`config.mk`:
```
export PLATFORM = asap7
export DESIGN_NAME = dut_step_ctrl
export DESIGN_NICKNAME = d
export VERILOG_FILES = /design/src/rtl/dut_step_ctrl.sv
export SDC_FILE = /design/constraint.sdc
export NUM_CORES = 1
export LEC_CHECK = 0
export BUFFER_PORTS_ARGS = -buffer_cell BUFx2_ASAP7_75t_R
export CAP_MARGIN = 20
export CORE_MARGIN = 2.5
export CORE_UTILIZATION = 61
export CORNER = BC
export CTS_CLUSTER_SIZE = 25
export DETAILED_ROUTE_END_ITERATION = 10
export HOLD_SLACK_MARGIN = 10.0
export PLACE_DENSITY = 0.87
export SKIP_CTS_REPAIR_TIMING = 1
export SYNTH_ARGS = -nofsm -noshare
export SYNTH_HDL_FRONTEND = slang
export SYNTH_SLANG_ARGS = --single-unit
```
`constraint.sdc`:
```
# times in ps, capacitances in fF
create_clock -name clk -period 487 [get_ports clk]
set_input_delay 97.4 -clock clk [delete_from_list [all_inputs] [get_ports clk]]
set_output_delay 97.4 -clock clk [all_outputs]
set_load 5 [all_outputs]
```
`src/rtl/dut_step_ctrl.sv`:
```
// rtl/dut_step_ctrl.sv - DUT clock-enable / readback step sequencer
//
// Purpose:
//   Each accepted H2C packet enables the gated DUT clock for N cycles
//   (N = max(cfg_step_cycles, 1)). The block then optionally fires a one-cycle
//   C2H capture and waits for the C2H engine to finish before it re-opens H2C.
//
// Ports:
//   clk, rst_n        clock and synchronous active-low reset
//   cfg_step_cycles   DUT cycles per packet, sampled on an accepted packet
//   cfg_capture_en    capture after the step (1) or skip it (0)
//   h2c_pkt_done      pulse: vip2dut fully loaded
//   c2h_done          pulse: capture transfer and CMPT finished
//   h2c_en            H2C may accept the next packet
//   dut_clk_en        CE for the DUT BUFGCE
//   c2h_capture       one-cycle pulse to latch dut2vip
//   busy              sequencer not idle
//   step_count        DUT cycles enabled since reset (wraps)
//   pkt_count         packets accepted since reset (wraps)
//   err_overrun       sticky: packet arrived while not idle

module dut_step_ctrl #(
  parameter int CNT_WIDTH  = 16,
  parameter int STAT_WIDTH = 32
) (
  input  logic                  clk,
  input  logic                  rst_n,
  input  logic [CNT_WIDTH-1:0]  cfg_step_cycles,
  input  logic                  cfg_capture_en,
  input  logic                  h2c_pkt_done,
  input  logic                  c2h_done,
  output logic                  h2c_en,
  output logic                  dut_clk_en,
  output logic                  c2h_capture,
  output logic                  busy,
  output logic [STAT_WIDTH-1:0] step_count,
  output logic [STAT_WIDTH-1:0] pkt_count,
  output logic                  err_overrun
);

  typedef enum logic [1:0] {
    IDLE     = 2'd0,
    RUN      = 2'd1,
    CAPT     = 2'd2,
    WAIT_C2H = 2'd3
  } state_t;

  localparam logic [CNT_WIDTH-1:0]  CNT_ONE  = 1;
  localparam logic [CNT_WIDTH-1:0]  CNT_ZERO = '0;
  localparam logic [STAT_WIDTH-1:0] STAT_ONE = 1;

  state_t               state;
  state_t               state_nxt;
  logic [CNT_WIDTH-1:0] cyc_cnt;
  logic                 capture_flag;
  logic                 accept;

  // A packet is only accepted in IDLE; anything else is an overrun.
  assign accept = (state == IDLE) && h2c_pkt_done;

  // State register
  always_ff @(posedge clk) begin
    if (!rst_n) begin
      state <= IDLE;
    end else begin
      state <= state_nxt;
    end
  end

  // Next-state logic
  always_comb begin
    state_nxt = state;
    case (state)
      IDLE:     if (h2c_pkt_done) state_nxt = RUN;
      RUN:      if (cyc_cnt == CNT_ONE) state_nxt = capture_flag ? CAPT : IDLE;
      CAPT:     state_nxt = WAIT_C2H;
      WAIT_C2H: if (c2h_done) state_nxt = IDLE;
      default:  state_nxt = IDLE;
    endcase
  end

  // Outputs decoded purely from the registered state, so no input reaches
  // the BUFGCE CE or the control ports combinationally.
  always_comb begin
    h2c_en      = 1'b0;
    dut_clk_en  = 1'b0;
    c2h_capture = 1'b0;
    busy        = 1'b1;
    case (state)
      IDLE: begin
        h2c_en = 1'b1;
        busy   = 1'b0;
      end
      RUN:      dut_clk_en  = 1'b1;
      CAPT:     c2h_capture = 1'b1;
      default: ;
    endcase
  end

  // Step counter, latched config and status counters. The step length and
  // capture flag are captured once per packet, so config edits mid-step are
  // only seen by the next packet.
  always_ff @(posedge clk) begin
    if (!rst_n) begin
      cyc_cnt      <= '0;
      capture_flag <= 1'b0;
      step_count   <= '0;
      pkt_count    <= '0;
      err_overrun  <= 1'b0;
    end else begin
      if (accept) begin
        cyc_cnt      <= (cfg_step_cycles == CNT_ZERO) ? CNT_ONE : cfg_step_cycles;
        capture_flag <= cfg_capture_en;
        pkt_count    <= pkt_count + STAT_ONE;
      end else if (state == RUN) begin
        cyc_cnt    <= cyc_cnt - CNT_ONE;
        step_count <= step_count + STAT_ONE;
      end
      if (h2c_pkt_done && (state != IDLE)) begin
        err_overrun <= 1'b1;
      end
    end
  end

endmodule

```
==> impl_metrics.tcl, run 1 <==
set metrics [dict create \
    status "completed" \
    max_stage_delay_ps 64 \
    postRouteAntennaNets 0 \
    r2r-end "pkt_count[31]" \
    clk_latency_ps 50 \
    hold_path_end "cyc_cnt[7]" \
    required_ps 390 \
    nFillCells 542 \
    holdWs_ps 48.1 \
    maxCapViolations 0 \
    clk_path_buf_depth 2 \
    grt_usage_pct 6.86 \
    rsz0062_at_grt "false" \
    reg2reg_depth 5 \
    synth_area_um2 64.5 \
    wl_per_cell_um 2.00 \
    synthAdderAreaFrac_pct 0 \
    fin_skew_ps 4.58 \
    syn_area_per_cell_um2 0.127 \
    die_h_um 15.3 \
    min_period_ps 354 \
    pwr_density_cell_nw_per_um2 7080 \
    start_util_pct 63.3 \
    row_count 37 \
    cp_num_buf_inv 3 \
    timing.setup.tns_ps 0 \
    dp_slack_ps 179 \
    synth_seq_area_share_pct 38.0 \
    die_w_um 15.3 \
    path_max_fanout 11 \
    worstSetupPathType "reg -> out" \
    min_path_type "reg -> reg" \
    syn_nets 530 \
    synth_warnings 1 \
    r2r_start "state[1]" \
    gp_congestion 0.544 \
    dpl.hpwl_um 1030 \
    cts_sinks 84 \
    setup_viol_count_final 0 \
    path_clk_slew_ps 30 \
    worstPathCellList "INVx1 > NAND2x1 > INVx1 > BUFx2" \
    final-seq-area_um2 24.5 \
    cts_tree "done" \
    grt_max_degree 48 \
    multi_input_area_um2 34.4 \
    end_kind "output port" \
    area.growth.synth_to_final_pct 12.8 \
    slew_viol_final 0 \
    setup_ws_ps 133 \
    cp-start-kind "flop" \
    drcViolationCount 0 \
    dieArea_um2 234 \
    critPathTopFamily "buffers and inverters" \
    hold_depth 2 \
    period_share_pct 72.7 \
    ys.flop_type "DFFHQNx1" \
    synth_compound_area_share_pct 13.2 \
    synth_seq_cells 84 \
    synth-simple-area-share_pct 30.6 \
    cts_buffers 9 \
    postSynthCellCount 509 \
    p_leak_uw 0.0470 \
    fin_total_pwr_uw 515 \
    wl_um 1320 \
    fin_nets 602 \
    synth_cell_types 30 \
    synthArstFlopShare_pct 0 \
    h-tree-depth 3 \
    gr-total-overflow 0 \
    grt_first_pass_wirelength_um 2080 \
    viasPerCell 7.15 \
    max-slew-margin-rel_pct 60.2 \
    worst_pin_slew_ps 127 \
    fmax_mhz 2820 \
    slowest_stage "DFFHQNx1" \
    root_buffer "BUFx2" \
    min_from "cyc_cnt[7]" \
    first_pass_iters 2 \
    ios 90 \
    reg2reg_setup_slack_ps 204 \
    core_area_um2 102 \
    dr.first_iter.drc_count 179 \
    critical_path.most_common_cell "INVx1" \
    drive_above_1_share_pct 39.2 \
    grt_pass1_vias 4352 \
    vias 4722 \
    arrival_ps 257 \
    vdd_ir_drop_max_mv 2.96 \
    antennaDiodeCount 0 \
    io_buffers 89 \
    synth_comb_area_leader "simple AND/OR/NAND/NOR gates" \
    synthXorXnorAreaFrac_pct 9.49 \
    hold_viol 0 \
]
-- cell type report --
class | instances | share of cell area [%]
multi-input combinational | 322 | 47.3
sequential | 84 | 33.7
timing repair buffer | 90 | 9.04
inverter | 74 | 4.45
tap | 74 | 2.97
clock buffer | 15 | 2.46
clock inverter | 1 | 0.100
-- stage by stage --
stage | utilization [%] | std cells | instance area [µm²]
2_1_floorplan | - | 509 | 64.5
3_3_place_gp | 69.5 | 644 | 70.9
3_5_place_dp | 69.5 | 644 | 70.9
4_1_cts | 71.4 | 660 | 72.8
5_1_grt | 71.4 | 660 | 72.8
6_report | 71.4 | 660 | 72.8
-- worst max-delay path by stage --
stage / slack, ps / from / endpoint / cells after the start
after CTS: 133 / state[0] / dut_clk_en / 4
after global placement: 180 / h2c_pkt_done / pkt_count[26] / 6
after global routing: 116 / state[0] / dut_clk_en / 4
final: 133 / state[0] / dut_clk_en / 4
after detailed placement: 179 / h2c_pkt_done / pkt_count[26] / 6
after floorplan: 238 / h2c_pkt_done / pkt_count[29] / 6
-- cells in the final DEF, fill, tap and decap left out, drive strengths merged, types with 5 or more instances in the layout --
cell type	n
BUF	105
DFFHQN	84
INV	75
AND2	42
OR3	42
OR4	40
XNOR2	38
AND3	32
OA21	22
OAI21	20
OR5	14
AO21	12
OR2	10
NAND2	9
AOI21	8
AO32	8
AND4	7
AND5	5
-- worst min-delay path, cell delays in order, from the launching register on --
cell	delay, ps
DFFHQNx1	41
AO21x1	14
AOI21x1	7
-- sequential cells by signal, indices dropped and copies added, names as in the netlist --
| name | cells |
|---|---|
| capture_flag | 1 |
| cyc_cnt | 16 |
| err_overrun | 1 |
| pkt_count | 32 |
| state | 2 |
| step_count | 32 |
-- cell usage after synthesis, types with 4 or more instances --
cell type	n	area, µm²
OR5x1	14	1.63
OR3x4	4	0.525
NAND2x1	9	0.787
AND5x1	5	0.583
OR4x1	39	3.98
AOI21x1	8	0.933
BUFx2	24	1.75
AO21x1	12	1.05
OR3x1	36	3.15
XNOR2x2	36	5.77
OA21x2	22	2.25
NOR2x1	4	0.350
INVx1	74	3.24
AND3x1	28	2.45
AND2x2	42	3.67
DFFHQNx1	84	24.5
AND3x2	4	0.408
AO32x1	8	0.933
OR2x2	10	0.875
AOI211x1	4	0.700
AND4x1	7	0.714
OAI21x1	20	2.33
-- kinds of logic after synthesis --
kind of cell / count (synthesis)
XOR/XNOR: 38
flip-flops: 84
AND/OR/NAND/NOR: 207
buffers and inverters: 103
AO/OA/AOI/OAI: 77
-- power breakdown --
group          internal (µW)  switching, µW
sequential               268           8.58
combinational           29.2           32.7
clock                   86.6           90.0
total                    384            131
-- per-layer routing --
layer / global-route usage [%] / share of wire [%] / wire, µm
M5: 2.27 / 3.6 / 48
M3: 13.4 / 48 / 632
M6: 0 / 0 / 0
M4: 3.58 / 13 / 167
M7: 0 / 0 / 0
M2: 14.2 / 36 / 469
Note: power is estimated with default switching activity, not from simulation.
==> run 2, diff against run 1 <==
CORE_UTILIZATION = 51   (was 61)
PLACE_DENSITY = 0.78   (was 0.87)
clock period = 310 ps   (was 487 ps; I/O delays follow)
==> run 2 against run 1 <==
Net effect:
- sequential power rose by 58%
- critical path type unchanged
- sequential cell count did not move
- largest cell class unchanged
- worst setup slack got worse by 100 ps
- power rose by 56%
==> impl_metrics.tcl, run 2 (synthesis results as in run 1) <==
set metrics [dict create \
    dpl.hpwl_um 1050 \
    timing.setup.tns_ps 0 \
    status "completed" \
    rsz0062_at_grt "false" \
    antennaDiodeCount 0 \
    r2r-end "step_count[20]" \
    clockPowerShare_pct 33.7 \
    io_buffers 89 \
    fin_skew_ps 3.26 \
    vias 4777 \
    comb_power_share_pct 12.3 \
    grt_max_degree 57 \
    first_pass_iters 3 \
    slew_viol_final 0 \
    wl_um 1340 \
    m3_length_um 634 \
    required_ps 248 \
    min_path_type "in -> reg" \
    vdd_ir_drop_max_mv 6.64 \
    dr.first_iter.drc_count 124 \
    reg2reg_setup_slack_ps 51 \
    nFillCells 696 \
    postRouteAntennaNets 0 \
    worst_pin_slew_ps 98.6 \
    grt_usage_pct 6.20 \
    cp-start-kind "flop" \
    dp_slack_ps 48.7 \
    hold_path_end "cyc_cnt[7]" \
    drcViolationCount 0 \
    cts_buffers 9 \
    reg2reg_depth 6 \
    postPlaceCellArea_um2 71.6 \
    m4_length_um 160 \
    dieArea_um2 264 \
    die_w_um 16.2 \
    arrival_ps 220 \
    cts_sinks 84 \
    end_kind "output port" \
    viasPerCell 7.13 \
    start_util_pct 53.5 \
    clk_latency_ps 48 \
    wl_per_cell_um 2.00 \
    h-tree-depth 3 \
    min_from "cfg_step_cycles[7]" \
    cts_tree "done" \
    maxCapViolations 0 \
    p_sw_uw 201 \
    die_h_um 16.2 \
    pwr_density_cell_nw_per_um2 11000 \
    r2r_start "step_count[7]" \
    mostFrequentLayoutCell "BUFx2" \
    drive_above_1_share_pct 39.7 \
    switching_share_pct 24.9 \
    row_count 40 \
    power.share.sequential_pct 54.0 \
    grt_first_pass_wirelength_um 2140 \
    gr-total-overflow 0 \
    path_max_fanout 11 \
    p_leak_uw 0.0476 \
    layout_common_cells "BUFx2 (91), DFFHQNx1 (84), INVx1 (74)" \
    path_clk_slew_ps 19 \
    fin_nets 607 \
    max-slew-margin-rel_pct 69.2 \
    hold_viol 0 \
    gp_congestion 0.536 \
    core_area_um2 121 \
    holdWs_ps 29.7 \
    setup_viol_count_final 0 \
    min_period_ps 282 \
    p_int_uw 605 \
    area.growth.synth_to_final_pct 13.6 \
    m2Wirelength_um 506 \
    ios 90 \
    root_buffer "BUFx4" \
    period_share_pct 90.9 \
    grt_pass1_vias 4431 \
    clk_path_buf_depth 2 \
    top_regs "pkt_count x32, step_count x32, cyc_cnt x16" \
    worstSetupPathType "reg -> out" \
    fmax_mhz 3550 \
    setup_ws_ps 28.3 \
    hold_depth 3 \
    final_area_um2 73.3 \
]
## run 2: critical path, stage by stage, from the launching register on
cell	delay [ps]
DFFHQNx1	64
INVx1	30
NAND2x1	18
INVx1	27
BUFx2	30
## run 2: final cells by class
cell class                 instances  area (µm²)  area share (%)
clock buffer                      15        1.76            2.41
timing repair buffer              95        7.07            9.64
inverter                          74        3.24            4.41
tap                               80        2.33            3.18
multi-input combinational        322        34.4            47.0
sequential                        84        24.5            33.4
## run 2: power groups by stage
stage | Sequential, µW | Combinational (µW) | Clock [µW]
3_3_place_gp | 450 | 98.0 | 0
5_1_grt | 435 | 104 | 286
6_report | 435 | 98.9 | 272
2_1_floorplan | 447 | 84.3 | 0
3_5_place_dp | 450 | 98.8 | 0
4_1_cts | 435 | 99.0 | 274
## run 2: stage by stage
stage / total power (µW) / cells / util [%]
finish: 805 / 670 / 60.7
global route: 824 / 670 / 60.7
CTS: 808 / 670 / 60.7
detailed placement: 549 / 655 / 59.3
global placement: 548 / 655 / 59.3
floorplan: 532 / 509 / -
## run 2: worst max path at each step
stage	from	end	slack [ps]	cells past startpoint
CTS	state[0]	dut_clk_en	30	4
finish	state[0]	dut_clk_en	28	4
floorplan	step_count[7]	step_count[25]	84	7
global route	state[0]	dut_clk_en	19	4
detailed placement	step_count[7]	step_count[20]	49	6
global placement	step_count[7]	step_count[20]	51	6
## run 2: per-layer routing
| layer | up-vias | GRT usage (%) | share of wire, % |
|---|---|---|---|
| M1 | 1903 | - | - |
| M3 | 270 | 12.0 | 47 |
| M7 | - | 0 | 0 |
| M4 | 57 | 3.04 | 12 |
| M2 | 2547 | 13.3 | 38 |
| M5 | 0 | 1.95 | 3.0 |
| M6 | 0 | 0 | 0 |
==> run 3, diff against run 2 <==
CTS_CLUSTER_SIZE = 12   (was 25)
PLACE_DENSITY = default   (was 0.78)
PLACE_DENSITY_LB_ADDON = 0.05   (was default)
==> run 3 against run 2 <==
Net effect:
- sequential share of layout area is essentially flat
- largest cell class unchanged
- final cell count rose by 0.30%
- critical path type unchanged
- core utilization hardly changed
- global-route usage about the same
- combinational power is 0.4% lower
- routed wire length grew 0.15%
- maximum frequency up 0.15%
- non-clock buffer count rose by 1
==> impl_metrics.tcl, run 3 (synthesis results as in run 1) <==
set metrics [dict create \
    hold_viol 0 \
    fin_skew_ps 2.94 \
    nFillCells 663 \
    fmax_mhz 3560 \
    viasPerCell 7.00 \
    wl_per_cell_um 2.00 \
    h-tree-depth 3 \
    layout_common_cells "BUFx2 (92), DFFHQNx1 (84), INVx1 (74)" \
    core_area_um2 121 \
    start_util_pct 53.5 \
    gr-total-overflow 0 \
    mostFrequentLayoutCell "BUFx2" \
    grt_usage_pct 6.21 \
    hold_path_end "cyc_cnt[7]" \
    top_regs "pkt_count x32, step_count x32, cyc_cnt x16" \
    drive_above_1_share_pct 39.9 \
    grt_max_degree 42 \
    setup_ws_ps 28.7 \
    pwr_density_cell_nw_per_um2 10900 \
    fin_nets 608 \
    r2r_start "step_count[7]" \
    cts_sinks 84 \
    arrival_ps 219 \
    vdd_ir_drop_max_mv 4.46 \
    clk_path_buf_depth 2 \
    wl_um 1340 \
    postRouteAntennaNets 0 \
    dr.first_iter.drc_count 147 \
    dpl.hpwl_um 1030 \
    worst_pin_slew_ps 99.3 \
    min_period_ps 281 \
    end_kind "output port" \
    min_from "cfg_step_cycles[7]" \
    critical_path.most_common_cell "INVx1" \
    maxCapViolations 0 \
    die_w_um 16.2 \
    dieArea_um2 264 \
    cts_tree "done" \
    row_count 40 \
    setup_viol_count_final 0 \
    cp_num_buf_inv 3 \
    path_clk_slew_ps 18 \
    reg2reg_depth 6 \
    timing.setup.tns_ps 0 \
    max-slew-margin-rel_pct 69.0 \
    r2r-end "step_count[16]" \
    grt_pass1_vias 4298 \
    reg2reg_setup_slack_ps 59 \
    vias 4705 \
    placed_cells 656 \
    gp_congestion 0.541 \
    period_share_pct 90.7 \
    fin_cells 672 \
    critPathTopFamily "buffers and inverters" \
    grt_first_pass_wirelength_um 2140 \
    rsz0062_at_grt "false" \
    root_buffer "BUFx4" \
    dp_slack_ps 55.9 \
    status "completed" \
    required_ps 248 \
    p_leak_uw 0.0475 \
    cts_buffers 9 \
    worstSetupPathType "reg -> out" \
    max_stage_delay_ps 63 \
    ios 90 \
    cp-start-kind "flop" \
    first_pass_iters 4 \
    slowest_stage "DFFHQNx1" \
    slew_viol_final 0 \
    worstPathCellList "INVx1 > NAND2x1 > INVx1 > BUFx2" \
    min_path_type "in -> reg" \
    area.growth.synth_to_final_pct 13.6 \
    antennaDiodeCount 0 \
    drcViolationCount 0 \
    path_max_fanout 11 \
    io_buffers 89 \
    hold_depth 3 \
    clk_latency_ps 48 \
    die_h_um 16.2 \
]
[run 3: cell count changes in the layout (fill, tap and decap cells not counted), sizes merged]
| cell | before | now |
|---|---|---|
| BUF | 110 | 112 |
[run 3: worst reg2reg max path, stage delays in order (launching register included)]
cell and delay, ps:
DFFHQNx1 50, OR5x1 43, OR5x1 52, BUFx3 29, OR5x1 36, XNOR2x2 21
AND2x2 14
[run 3: final cells by class]
cell class / count / area [µm²] / area share [%]
multi-input cells: 322 / 34.4 / 47.0
flip-flops and latches: 84 / 24.5 / 33.4
repair buffers: 96 / 7.10 / 9.68
inverters: 74 / 3.24 / 4.41
well taps: 80 / 2.33 / 3.18
clock buffers: 16 / 1.72 / 2.35
[run 3: metal layers]
layer | vias up | wire length (µm) | global-route usage (%)
M7 | - | 0 | 0
M6 | 0 | 0 | 0
M4 | 52 | 158 | 3.30
M2 | 2482 | 523 | 13.6
M1 | 1906 | - | -
M5 | 0 | 48 | 2.22
M3 | 265 | 613 | 11.4
[run 3: stage by stage]
step / total power, µW / hold WS (ps) / utilization, % / cell area, µm²
finish: 796 / 30.0 / 60.7 / 73.3
global route: 818 / 28.0 / 60.7 / 73.3
CTS: 802 / 27.9 / 60.7 / 73.3
detailed placement: 549 / 46.1 / 59.3 / 71.6
global placement: 548 / 45.7 / 59.3 / 71.6
floorplan: 532 / 44.1 / - / 64.5
[run 3: how the worst max path moves through the flow]
| stage | start | end | slack [ps] | cells after the start |
|---|---|---|---|---|
| 6_report | state[0] | dut_clk_en | 29 | 4 |
| 5_1_grt | state[0] | dut_clk_en | 15 | 4 |
| 4_1_cts | state[0] | dut_clk_en | 28 | 4 |
| 3_5_place_dp | step_count[7] | step_count[12] | 56 | 6 |
| 3_3_place_gp | step_count[7] | step_count[16] | 60 | 6 |
| 2_1_floorplan | step_count[7] | step_count[25] | 84 | 7 |
[run 3: power by group]
group	total [µW]	internal [µW]	leakage, µW	switching, µW
clock	263	126	0.00130	137
combinational	98.5	46.9	0.0324	51.5
sequential	435	421	0.0138	13.2
